===== config.mk =====
export PLATFORM = ihp-sg13g2
export DESIGN_NAME = stream_rr_arbiter
export DESIGN_NICKNAME = d
export VERILOG_FILES = /design/src/rtl/stream_rr_arbiter.sv
export SDC_FILE = /design/constraint.sdc
export NUM_CORES = 1
export LEC_CHECK = 0
export CAP_MARGIN = 15
export CORE_MARGIN = 20
export CORE_UTILIZATION = 47
export DETAILED_ROUTE_END_ITERATION = 6
export DONT_BUFFER_PORTS = 1
export PLACE_DENSITY = 0.7
export REMOVE_ABC_BUFFERS = 1
export SYNTH_ARGS = -nofsm -noshare
export SYNTH_HDL_FRONTEND = slang
export SYNTH_SLANG_ARGS = --single-unit

===== constraint.sdc =====
create_clock -name clk_i -period 1.39 [get_ports clk_i]
set_clock_uncertainty 0.05 [all_clocks]
set_input_delay 0.139 -clock clk_i [delete_from_list [all_inputs] [get_ports clk_i]]
set_output_delay 0.139 -clock clk_i [all_outputs]
set_load 0.05 [all_outputs]

===== src/rtl/stream_rr_arbiter.sv =====
// Round-robin arbiter sharing one valid/ready stream among NumIn requesters, fully registered output.
// Optional SVA protocol checks are compiled in when STREAM_RR_ARB_ASSERT_EN is defined.
module stream_rr_arbiter #(
    parameter int unsigned NumIn = 4,
    parameter int unsigned DW    = 8,
    parameter int unsigned IdxW  = $clog2(NumIn)
) (
    input  logic                clk_i,
    input  logic                rst_ni,
    input  logic                clear_i,
    input  logic [NumIn-1:0]    valid_i,
    output logic [NumIn-1:0]    ready_o,
    input  logic [NumIn*DW-1:0] data_i,
    output logic                valid_o,
    input  logic                ready_i,
    output logic [DW-1:0]       data_o,
    output logic [IdxW-1:0]     idx_o
);

    logic            valid_q;
    logic [DW-1:0]   data_q;
    logic [IdxW-1:0] idx_q;
    logic [IdxW-1:0] ptr_q;

    logic [NumIn-1:0] gnt;
    logic [IdxW-1:0]  sel_idx;
    logic [DW-1:0]    sel_data;
    logic             found;
    logic             acc;
    logic             hs;
    int unsigned      k;

    // Search ptr, ptr+1, ... with wrap-around; the first valid requester wins.
    always_comb begin
        gnt      = '0;
        sel_idx  = '0;
        sel_data = '0;
        found    = 1'b0;
        k        = 0;
        for (int unsigned i = 0; i < NumIn; i++) begin
            k = (32'(ptr_q) + i) % NumIn;
            if (!found && valid_i[k]) begin
                found    = 1'b1;
                gnt[k]   = 1'b1;
                sel_idx  = IdxW'(k);
                sel_data = data_i[k*DW +: DW];
            end
        end
    end

    assign acc     = ~valid_q | ready_i;
    assign ready_o = (rst_ni && !clear_i && acc) ? gnt : '0;
    assign hs      = |(valid_i & ready_o);

    always_ff @(posedge clk_i or negedge rst_ni) begin
        if (!rst_ni) begin
            valid_q <= 1'b0;
            data_q  <= '0;
            idx_q   <= '0;
            ptr_q   <= '0;
        end else if (clear_i) begin
            valid_q <= 1'b0;
            ptr_q   <= '0;
        end else if (hs) begin
            valid_q <= 1'b1;
            data_q  <= sel_data;
            idx_q   <= sel_idx;
            ptr_q   <= (sel_idx == IdxW'(NumIn - 1)) ? '0 : sel_idx + IdxW'(1);
        end else if (ready_i) begin
            valid_q <= 1'b0;
        end
    end

    assign valid_o = valid_q;
    assign data_o  = data_q;
    assign idx_o   = idx_q;

`ifdef STREAM_RR_ARB_ASSERT_EN
    a_ready_onehot: assert property (@(posedge clk_i) disable iff (!rst_ni)
        $onehot0(ready_o))
        else $error("ready_o not one-hot");

    // A clear legitimately discards a stalled beat, so it is excluded here.
    a_out_stable: assert property (@(posedge clk_i) disable iff (!rst_ni)
        (valid_q && !ready_i && !clear_i) |=> (valid_q && $stable(data_q) && $stable(idx_q)))
        else $error("output changed during stall");

    a_ptr_range: assert property (@(posedge clk_i) disable iff (!rst_ni)
        32'(ptr_q) < NumIn)
        else $error("ptr out of range");

    for (genvar g = 0; g < NumIn; g++) begin : g_in_proto
        a_valid_hold: assert property (@(posedge clk_i) disable iff (!rst_ni)
            (valid_i[g] && !ready_o[g]) |=> valid_i[g])
            else $error("valid_i dropped before ready_o");
    end
`endif

endmodule


==> results of run 1 <==
==> registers in the layout (all words and copies together) (netlist names) <==
signal,flops
idx_o,2
valid_o,1
ptr_q,2
data_o,8
==> layout make-up <==
type / instances / share of cell area (%)
clock buffers: 3 / 1.19
clock inverters: 1 / 0.238
inverters: 15 / 3.57
multi-input cells: 120 / 53.0
flip-flops and latches: 13 / 28.0
repair buffers: 27 / 14.0
==> cell usage in the layout (no fill, tap or decap), types with 5 or more instances in the layout <==
| master | count |
|---|---|
| sg13g2_a21oi_1 | 7 |
| sg13g2_nor2b_1 | 5 |
| sg13g2_dfrbpq_1 | 11 |
| sg13g2_a21o_1 | 11 |
| sg13g2_inv_1 | 16 |
| sg13g2_a221oi_1 | 10 |
| sg13g2_nor3_1 | 6 |
| sg13g2_nor2_1 | 13 |
| sg13g2_buf_2 | 5 |
| sg13g2_and2_1 | 5 |
| sg13g2_o21ai_1 | 19 |
| sg13g2_buf_1 | 14 |
| sg13g2_dlygate4sd3_1 | 7 |
| sg13g2_a22oi_1 | 13 |
| sg13g2_nand2_1 | 14 |
==> power groups by stage <==
stage | registers [mW] | clock network (mW) | logic [mW]
detailed placement | 0.717 | 0 | 0.185
global route | 0.711 | 0.145 | 0.238
CTS | 0.707 | 0.131 | 0.190
finish | 0.704 | 0.128 | 0.216
floorplan | 0.709 | 0 | 0.134
global placement | 0.716 | 0 | 0.179
==> cells by family after synthesis <==
kind of cell           synth area share, %
and+or+nand+nor                       23.5
buffers and inverters                 13.7
AOI/OAI and AO/OA                     31.9
muxes                                0.940
DFF                                   30.0
==> through the flow <==
step | power [mW] | setup WS (ns)
6_report | 1.05 | 0.0725
5_1_grt | 1.09 | -0.0144
4_1_cts | 1.03 | 0.00000133
3_5_place_dp | 0.901 | 0.103
3_3_place_gp | 0.894 | 0.109
2_1_floorplan | 0.843 | 0.00923
==> worst paths after layout <==
kind,slack [ns],from,to
max in group asynchronous,0.54,rst_ni,data_o[3]$_DFFE_PN0P_
min in group asynchronous,0.71,rst_ni,ptr_q[1]$_DFFE_PN0P_
min reg2reg,0.30,valid_o$_DFFE_PN0P_,valid_o$_DFFE_PN0P_
min,0.006,data_i[5],data_o[5]$_DFFE_PN0P_
max reg2reg,0.07,ptr_q[0]$_DFFE_PN0P_,data_o[0]$_DFFE_PN0P_
max,0.07,ptr_q[0]$_DFFE_PN0P_,ready_o[3]
==> critical path, cell delays in order, from the launching register on <==
cell and delay (ns):
sg13g2_dfrbpq_2 0.25, sg13g2_buf_8 0.10, sg13g2_inv_1 0.04, sg13g2_a221oi_1 0.14, sg13g2_a21oi_1 0.07, sg13g2_nor3_2 0.11
sg13g2_nor2b_2 0.14, sg13g2_buf_8 0.10
==> timing repair <==
item,CTS,global route
endpoints found under the setup margin,2,10
pin swaps,0,3
setup buffers,1,4
gates resized for setup,4,6
hold endpoints to repair,3,18
hold buffers,1,6
==> layer usage <==
metal / GRT usage [%] / part of all wire [%]
Metal5: 0 / 0
Metal3: 9.01 / 44
Metal2: 16.3 / 52
Metal4: 0 / 4.8
==> impl_results.html, run 1 <==
<table>
<tr><th>Metric</th><th>Value</th></tr>
<tr><th colspan="2">STA</th></tr>
<tr><td>Maximum frequency from static timing analysis</td><td>between 700 and 800 MHz</td></tr>
<tr><td>Final critical-path required period</td><td>1.32 ns</td></tr>
<tr><td>Slew Viols, Final</td><td>0</td></tr>
<tr><td>Final number of setup-violating endpoints</td><td>0</td></tr>
<tr><td>Endpoints failing hold</td><td>0</td></tr>
<tr><td>Pins over their fanout limit</td><td>1</td></tr>
<tr><td>RSZ-0062 raised after global routing</td><td>yes</td></tr>
<tr><td>Final-layout setup total negative slack</td><td>0 ns</td></tr>
<tr><td>Least-Margin Pin Slew</td><td>roughly 0.38 ns</td></tr>
<tr><td>Fin crit share</td><td>roughly 95%</td></tr>
<tr><td>Remaining max-slew budget at the tightest pin</td><td>between 80% and 90%</td></tr>
<tr><td>Hold slack</td><td>0.00579 ns</td></tr>
<tr><th colspan="2">Worst setup path</th></tr>
<tr><td>Startpoint types</td><td>flop</td></tr>
<tr><td>Logic depth of the worst register-to-register path</td><td>7</td></tr>
<tr><td>Maximum fanout along the worst path</td><td>7</td></tr>
<tr><td>Critical Path RT</td><td>between 1 and 1.5 ns</td></tr>
<tr><td>Arr. time, crit path</td><td>between 1 and 1.5 ns</td></tr>
<tr><td>Endpoint kind of the worst setup timing path</td><td>primary output</td></tr>
<tr><td>WS Path Type</td><td>flop to primary output</td></tr>
<tr><th colspan="2">Final layout</th></tr>
<tr><td>Layout cell share with drive strength beyond 1</td><td>about an eighth</td></tr>
<tr><td>Post-route insts no fill</td><td>179</td></tr>
<tr><td>Antenna diode count</td><td>0</td></tr>
<tr><td>NumNets Final</td><td>220</td></tr>
<tr><td>Number of fill cells</td><td>260</td></tr>
<tr><td>Multi-input logic area</td><td>approximately 1200 um^2</td></tr>
<tr><td>Core occupancy in the finished layout</td><td>between 50% and 60%</td></tr>
<tr><td>Register cell area after layout</td><td>roughly 640 um^2</td></tr>
<tr><td>Total non-filler cell area in the finished layout</td><td>around 2300 um^2</td></tr>
<tr><td>Syn-to-layout area delta</td><td>7.61%</td></tr>
<tr><th colspan="2">Synthesis</th></tr>
<tr><td>Post-synthesis instance total</td><td>about 160</td></tr>
<tr><td>Most instantiated cells after synthesis</td><td>sg13g2_o21ai_1 (19), sg13g2_inv_1 (15), sg13g2_nand2_1 (14)</td></tr>
<tr><td>Number of synthesized register bits</td><td>13</td></tr>
<tr><td>Proportion of netlist area held by the largest area contributor</td><td>roughly 30%</td></tr>
<tr><td>Ranking of synthesized cells by area</td><td>sg13g2_dfrbpq_1 (30%), sg13g2_o21ai_1 (8.1%), sg13g2_a221oi_1 (6.8%)</td></tr>
<tr><td>Mean post-synth cell area</td><td>13.4 um^2</td></tr>
<tr><td>Count of distinct cell types in the synthesized netlist</td><td>27</td></tr>
<tr><td>Fraction of the yosys area taken by sequential cells</td><td>a little under a third</td></tr>
<tr><td>Post-synth design cell area</td><td>2120 um^2</td></tr>
<tr><td>Biggest area consumer among synthesized cells</td><td>sg13g2_dfrbpq_1</td></tr>
<tr><td>Top flip-flop cell by instance count after synthesis</td><td>sg13g2_dfrbpq_1</td></tr>
<tr><td>Synth warnings</td><td>1</td></tr>
<tr><td>Most common cell in the netlist</td><td>sg13g2_o21ai_1</td></tr>
<tr><th colspan="2">Power and ir drop</th></tr>
<tr><td>Static Leak</td><td>136 nW</td></tr>
<tr><td>Peak supply drop</td><td>~0.0041 V</td></tr>
<tr><td>Int Power</td><td>719 uW</td></tr>
<tr><td>Pwr per Cell Area</td><td>459 nW/um^2</td></tr>
<tr><td>Switching Fraction</td><td>a little under a third</td></tr>
<tr><td>Sequential fraction of design power</td><td>~67%</td></tr>
<tr><td>Switching Power</td><td>roughly 330 uW</td></tr>
<tr><td>Clock share of power</td><td>between 10% and 20%</td></tr>
<tr><td>Combinational group share of total power</td><td>20.6%</td></tr>
<tr><th colspan="2">Detailed routing</th></tr>
<tr><td>Routed length on Metal2</td><td>around 2700 um</td></tr>
<tr><td>Violation count after the first detailed-routing iteration</td><td>120</td></tr>
<tr><td>Average detailed-routed wire length per instance</td><td>a little under 30 um</td></tr>
<tr><td>Final routed wirelength across all metal layers</td><td>about 5200 um</td></tr>
<tr><td>Vias</td><td>1195</td></tr>
<tr><td>Final routed DRC violation total</td><td>0</td></tr>
<tr><td>Number of vias per cell after detailed routing</td><td>between 6 and 7</td></tr>
<tr><td>First-pass iteration count of the detailed router</td><td>4</td></tr>
<tr><td>Metal4 wire length</td><td>248 um</td></tr>
<tr><td>Metal3 WL post-DR</td><td>around 2300 um</td></tr>
<tr><td>Antenna viol nets, final</td><td>0</td></tr>
<tr><th colspan="2">Outcome</th></tr>
<tr><td>Outcome</td><td>finished with violations</td></tr>
<tr><td>Violated checks</td><td>fanout limit</td></tr>
<tr><th colspan="2">Global route</th></tr>
<tr><td>Antenna violations before repair</td><td>0</td></tr>
<tr><td>Maximum number of pins on one net before global-route repair</td><td>15</td></tr>
<tr><td>Wire length of the first global-routing pass</td><td>approximately 7600 um</td></tr>
<tr><td>Vias in the first global route</td><td>1113</td></tr>
<tr><td>Total congestion overflow after global routing</td><td>0</td></tr>
<tr><td>Global Route Usage Sum</td><td>slightly above 6%</td></tr>
<tr><th colspan="2">Placement</th></tr>
<tr><td>Post-DP HPWL</td><td>4130 um</td></tr>
<tr><td>Placer's final routability congestion estimate</td><td>~0.55</td></tr>
<tr><td>Placed instance area</td><td>2060 um^2</td></tr>
<tr><td>Number of port buffers</td><td>0</td></tr>
<tr><td>Post-Place Cells</td><td>approximately 160</td></tr>
<tr><th colspan="2">Clock network</th></tr>
<tr><td>Clock tree sinks</td><td>13</td></tr>
<tr><td>CTS Root Buffer Type</td><td>sg13g2_buf_2</td></tr>
<tr><td>TritonCTS clock tree</td><td>built</td></tr>
<tr><td>Number of buffers created by CTS</td><td>3</td></tr>
<tr><td>Count of H-tree levels built during CTS</td><td>1</td></tr>
<tr><td>Buffers from clock root to sink, at most</td><td>2</td></tr>
<tr><td>Clock latency on the worst-skew pair</td><td>~0.18 ns</td></tr>
<tr><td>Clock-pin slew on the worst setup and hold paths</td><td>0.09 ns</td></tr>
<tr><th colspan="2">Worst hold path</th></tr>
<tr><td>Worst hold stages</td><td>2</td></tr>
<tr><td>Min-Delay Path Class</td><td>input pin to flop</td></tr>
<tr><th colspan="2">Floorplan</th></tr>
<tr><td>Total number of placement rows</td><td>17</td></tr>
<tr><td>Die Footprint</td><td>11500 um^2</td></tr>
<tr><td>Total number of tap cells</td><td>0</td></tr>
<tr><td>DIE WIDTH</td><td>between 100 and 150 um</td></tr>
<tr><td>I/O pin count</td><td>55</td></tr>
<tr><td>Core outline area</td><td>~4300 um^2</td></tr>
<tr><td>Effective utilization at floorplan</td><td>49.5%</td></tr>
<tr><td>DIE HEIGHT</td><td>approximately 110 um</td></tr>
<tr><th colspan="2">Flow run</th></tr>
<tr><td>Max Cap Viol</td><td>0</td></tr>
</table>
Note: power is estimated with default switching activity, not from simulation.
==> inputs of run 2 (changes only) <==
--- a/config.mk
+++ b/config.mk
@@ -7,10 +7,11 @@
 export LEC_CHECK = 0
 export CAP_MARGIN = 15
 export CORE_MARGIN = 20
-export CORE_UTILIZATION = 47
+export CORE_UTILIZATION = 50
+export CTS_CLUSTER_DIAMETER = 100
 export DETAILED_ROUTE_END_ITERATION = 6
 export DONT_BUFFER_PORTS = 1
-export PLACE_DENSITY = 0.7
+export PLACE_DENSITY = 0.73
 export REMOVE_ABC_BUFFERS = 1
 export SYNTH_ARGS = -nofsm -noshare
 export SYNTH_HDL_FRONTEND = slang
==> run 2 against run 1 <==
Wire length up 4.4%. Sequential share of layout area up 0.089 points. Largest power group unchanged. Via count up 5.0%. The flow still finishes with violations (fanout limit). Flip-flop and latch count unchanged. Sequential power about the same. Utilization increased by 4.8 points. Cell count up 1.1%. Global-route usage up 0.40 points. Setup slack got worse by 0.0062 ns. Critical path depth did not move.
==> impl_results.html, run 2 (synthesis gave the netlist of run 1 again) <==
<table>
<tr><th>Metric</th><th>Value</th></tr>
<tr><th colspan="2">Floorplan</th></tr>
<tr><td>Total number of placement rows</td><td>16 (-1)</td></tr>
<tr><td>Core outline area</td><td>3920 um^2 (-8.6%)</td></tr>
<tr><td>Total number of tap cells</td><td>0 (unchanged)</td></tr>
<tr><td>Die Footprint</td><td>11100 um^2 (-3.8%)</td></tr>
<tr><td>Effective utilization at floorplan</td><td>54.2% (+4.7 points)</td></tr>
<tr><td>DIE WIDTH</td><td>105 um (-1.9%)</td></tr>
<tr><td>I/O pin count</td><td>55 (unchanged)</td></tr>
<tr><td>DIE HEIGHT</td><td>105 um (-1.9%)</td></tr>
<tr><th colspan="2">Power and ir drop</th></tr>
<tr><td>Switching Power</td><td>333 uW (+1.3%)</td></tr>
<tr><td>Static Leak</td><td>112 nW (-17%)</td></tr>
<tr><td>Switching Fraction</td><td>31.7% (+0.32 points)</td></tr>
<tr><td>Int Power</td><td>718 uW (-0.22%)</td></tr>
<tr><td>Clock share of power</td><td>12.1% (about the same)</td></tr>
<tr><td>Peak supply drop</td><td>0.00392 V (-3.9%)</td></tr>
<tr><td>Sequential fraction of design power</td><td>67.2% (about the same)</td></tr>
<tr><td>Combinational group share of total power</td><td>20.7% (about the same)</td></tr>
<tr><td>Pwr per Cell Area</td><td>461 nW/um^2 (+0.56%)</td></tr>
<tr><th colspan="2">Placement</th></tr>
<tr><td>Post-DP HPWL</td><td>4250 um (+2.8%)</td></tr>
<tr><td>Number of port buffers</td><td>0 (unchanged)</td></tr>
<tr><td>Placer's final routability congestion estimate</td><td>0.588 (+6.2%)</td></tr>
<tr><td>Placed instance area</td><td>2070 um^2 (+0.62%)</td></tr>
<tr><th colspan="2">Worst setup path</th></tr>
<tr><td>CP dominant cell by count</td><td>sg13g2_o21ai_1</td></tr>
<tr><td>Arr. time, crit path</td><td>1.13 ns (about the same)</td></tr>
<tr><td>Buf/Inv on CP</td><td>3 (unchanged)</td></tr>
<tr><td>Endpoint kind of the worst setup timing path</td><td>primary output</td></tr>
<tr><td>Ordered list of cells on the worst path</td><td>buf_1 -&gt; inv_1 -&gt; o21ai_1 -&gt; a21oi_1 -&gt; o21ai_1 -&gt; nor2b_2 -&gt; buf_8</td></tr>
<tr><td>FF-to-FF setup slack</td><td>0.10 ns (+0.03 ns)</td></tr>
<tr><td>Startpoint types</td><td>flop</td></tr>
<tr><td>Logic depth of the worst register-to-register path</td><td>7 (unchanged)</td></tr>
<tr><td>Library cell contributing the largest single delay on the critical path</td><td>sg13g2_dfrbpq_2</td></tr>
<tr><td>Number of logic stages on the critical path including buffering</td><td>7 (unchanged)</td></tr>
<tr><td>Reg2Reg Capture Point</td><td>data_o[1]$_DFFE_PN0P_</td></tr>
<tr><td>Maximum fanout along the worst path</td><td>8 (+1)</td></tr>
<tr><td>WS Path Type</td><td>flop to primary output</td></tr>
<tr><td>Critical Path RT</td><td>1.20 ns (about the same)</td></tr>
<tr><td>Delay of the slowest critical-path stage</td><td>0.25 ns (about the same)</td></tr>
<tr><td>Startpoint of the most critical setup path</td><td>ptr_q[1]$_DFFE_PN0P_</td></tr>
<tr><td>Gate family responsible for the most delay along the worst path</td><td>compound AO/OA/AOI/OAI gates</td></tr>
<tr><td>Critical Path Sink</td><td>ready_o[3]</td></tr>
<tr><td>Startpoint of the lowest-slack register-to-register path</td><td>ptr_q[0]$_DFFE_PN0P_</td></tr>
<tr><th colspan="2">Detailed routing</th></tr>
<tr><td>Violation count after the first detailed-routing iteration</td><td>108 (-10%)</td></tr>
<tr><td>First-pass iteration count of the detailed router</td><td>4 (unchanged)</td></tr>
<tr><td>Routed length on Metal2</td><td>2890 um (+7.8%)</td></tr>
<tr><td>Vias</td><td>1255 (+5.0%)</td></tr>
<tr><td>Average detailed-routed wire length per instance</td><td>29.9 um (+3.3%)</td></tr>
<tr><td>Number of vias per cell after detailed routing</td><td>6.93 (+3.9%)</td></tr>
<tr><td>Metal4 wire length</td><td>232 um (-6.5%)</td></tr>
<tr><td>Final routed DRC violation total</td><td>0 (unchanged)</td></tr>
<tr><td>Metal3 WL post-DR</td><td>2290 um (+1.6%)</td></tr>
<tr><td>Final routed wirelength across all metal layers</td><td>5420 um (+4.4%)</td></tr>
<tr><td>Antenna viol nets, final</td><td>0 (unchanged)</td></tr>
<tr><th colspan="2">Outcome</th></tr>
<tr><td>Violated checks</td><td>fanout limit</td></tr>
<tr><td>Outcome</td><td>finished with violations</td></tr>
<tr><th colspan="2">Clock network</th></tr>
<tr><td>Number of buffers created by CTS</td><td>3 (unchanged)</td></tr>
<tr><td>CTS Root Buffer Type</td><td>sg13g2_buf_2</td></tr>
<tr><td>TritonCTS clock tree</td><td>built</td></tr>
<tr><td>Buffers from clock root to sink, at most</td><td>2 (unchanged)</td></tr>
<tr><td>Clock tree sinks</td><td>13 (unchanged)</td></tr>
<tr><td>Count of H-tree levels built during CTS</td><td>1 (unchanged)</td></tr>
<tr><td>Clock-pin slew on the worst setup and hold paths</td><td>0.08 ns (about the same)</td></tr>
<tr><td>Clock latency on the worst-skew pair</td><td>0.18 ns (about the same)</td></tr>
<tr><th colspan="2">STA</th></tr>
<tr><td>Remaining max-slew budget at the tightest pin</td><td>85.0% (about the same)</td></tr>
<tr><td>Final-layout setup total negative slack</td><td>0 ns (unchanged)</td></tr>
<tr><td>Final number of setup-violating endpoints</td><td>0 (unchanged)</td></tr>
<tr><td>Slew Viols, Final</td><td>0 (unchanged)</td></tr>
<tr><td>Endpoints failing hold</td><td>0 (unchanged)</td></tr>
<tr><td>Fin crit share</td><td>95.2% (+0.45 points)</td></tr>
<tr><td>Maximum frequency from static timing analysis</td><td>755 MHz (-0.47%)</td></tr>
<tr><td>Final critical-path required period</td><td>1.32 ns (+0.00620 ns)</td></tr>
<tr><td>Pins over their fanout limit</td><td>1 (unchanged)</td></tr>
<tr><td>Least-Margin Pin Slew</td><td>0.376 ns (-0.000856 ns)</td></tr>
<tr><th colspan="2">Final layout</th></tr>
<tr><td>Multi-input logic area</td><td>1210 um^2 (+0.30%)</td></tr>
<tr><td>Syn-to-layout area delta</td><td>7.26%</td></tr>
<tr><td>Layout cell share with drive strength beyond 1</td><td>12.2% (+0.42 points)</td></tr>
<tr><td>Largest register FFs</td><td>8 (unchanged)</td></tr>
<tr><td>Antenna diode count</td><td>0 (unchanged)</td></tr>
<tr><td>Commonest non-fill, non-tap cell in the layout</td><td>sg13g2_o21ai_1</td></tr>
<tr><td>Number of fill cells</td><td>232 (-11%)</td></tr>
<tr><td>NumNets Final</td><td>222 (+0.91%)</td></tr>
<tr><td>Total non-filler cell area in the finished layout</td><td>2280 um^2 (-0.32%)</td></tr>
<tr><td>Commonest cells after routing, fill and taps aside</td><td>sg13g2_o21ai_1 (19), sg13g2_buf_1 (17), sg13g2_inv_1 (16)</td></tr>
<tr><td>Register cell area after layout</td><td>640 um^2 (unchanged)</td></tr>
<tr><th colspan="2">Global route</th></tr>
<tr><td>Maximum number of pins on one net before global-route repair</td><td>15 (unchanged)</td></tr>
<tr><td>Wire length of the first global-routing pass</td><td>7790 um (+2.1%)</td></tr>
<tr><td>Global Route Usage Sum</td><td>6.50% (+0.40 points)</td></tr>
<tr><td>Total congestion overflow after global routing</td><td>0 (unchanged)</td></tr>
<tr><td>Antenna violations before repair</td><td>0 (unchanged)</td></tr>
<tr><td>Vias in the first global route</td><td>1157 (+4.0%)</td></tr>
<tr><th colspan="2">Worst hold path</th></tr>
<tr><td>Min-Delay Path Class</td><td>input pin to flop</td></tr>
<tr><th colspan="2">Flow run</th></tr>
<tr><td>Max Cap Viol</td><td>0 (unchanged)</td></tr>
</table>
## run 2: area by class of cell
class	instances	share of cell area, %
clock buffers	3	1.20
clock inverters	1	0.239
inverters	15	3.59
multi-input cells	120	53.3
flip-flops and latches	13	28.1
repair buffers	29	13.5
## run 2: what timing repair did
item / in CTS / in global routing
hold buffers: 2 / 3
setup buffers: 1 / 5
endpoints found under the hold margin: 4 / 15
endpoints found under the setup margin: 3 / 7
resized for setup: 4 / 7
pin swaps: 0 / 1
## run 2: worst min path at each step
stage | startpoint | endpoint | depth (start not counted)
floorplan | clear_i | ptr_q[0]$_DFFE_PN0P_ | 1
CTS | rst_ni | data_o[2]$_DFFE_PN0P_ | 0
global placement | clear_i | ptr_q[1]$_DFFE_PN0P_ | 1
detailed placement | clear_i | ptr_q[1]$_DFFE_PN0P_ | 1
finish | data_i[0] | data_o[0]$_DFFE_PN0P_ | 2
global route | data_i[7] | data_o[7]$_DFFE_PN0P_ | 2
## run 2: per-layer routing
layer / up-vias / global-route usage (%) / part of all wire [%]
Metal1: 617 / - / -
Metal4: 2 / 0 / 4.3
Metal2: 572 / 16.9 / 53
Metal5: - / 0 / 0.018
Metal3: 64 / 9.99 / 42
## run 2: power groups by stage
stage	logic, mW	clock network [mW]	registers (mW)
finish	0.217	0.127	0.706
global route	0.240	0.141	0.712
floorplan	0.134	0	0.709
global placement	0.181	0	0.715
CTS	0.195	0.128	0.708
detailed placement	0.189	0	0.717
## run 2: through the flow
stage	std cells	power (mW)	setup WS (ns)	hold slack [ns]	utilization, %
floorplan	148	0.843	0.00923	0.148	-
global route	181	1.09	-0.00953	0.00387	58.1
finish	181	1.05	0.0663	0.0137	58.1
CTS	173	1.03	0.0171	0.00120	55.0
global placement	166	0.896	0.133	0.156	52.9
detailed placement	166	0.906	0.0477	0.153	52.9
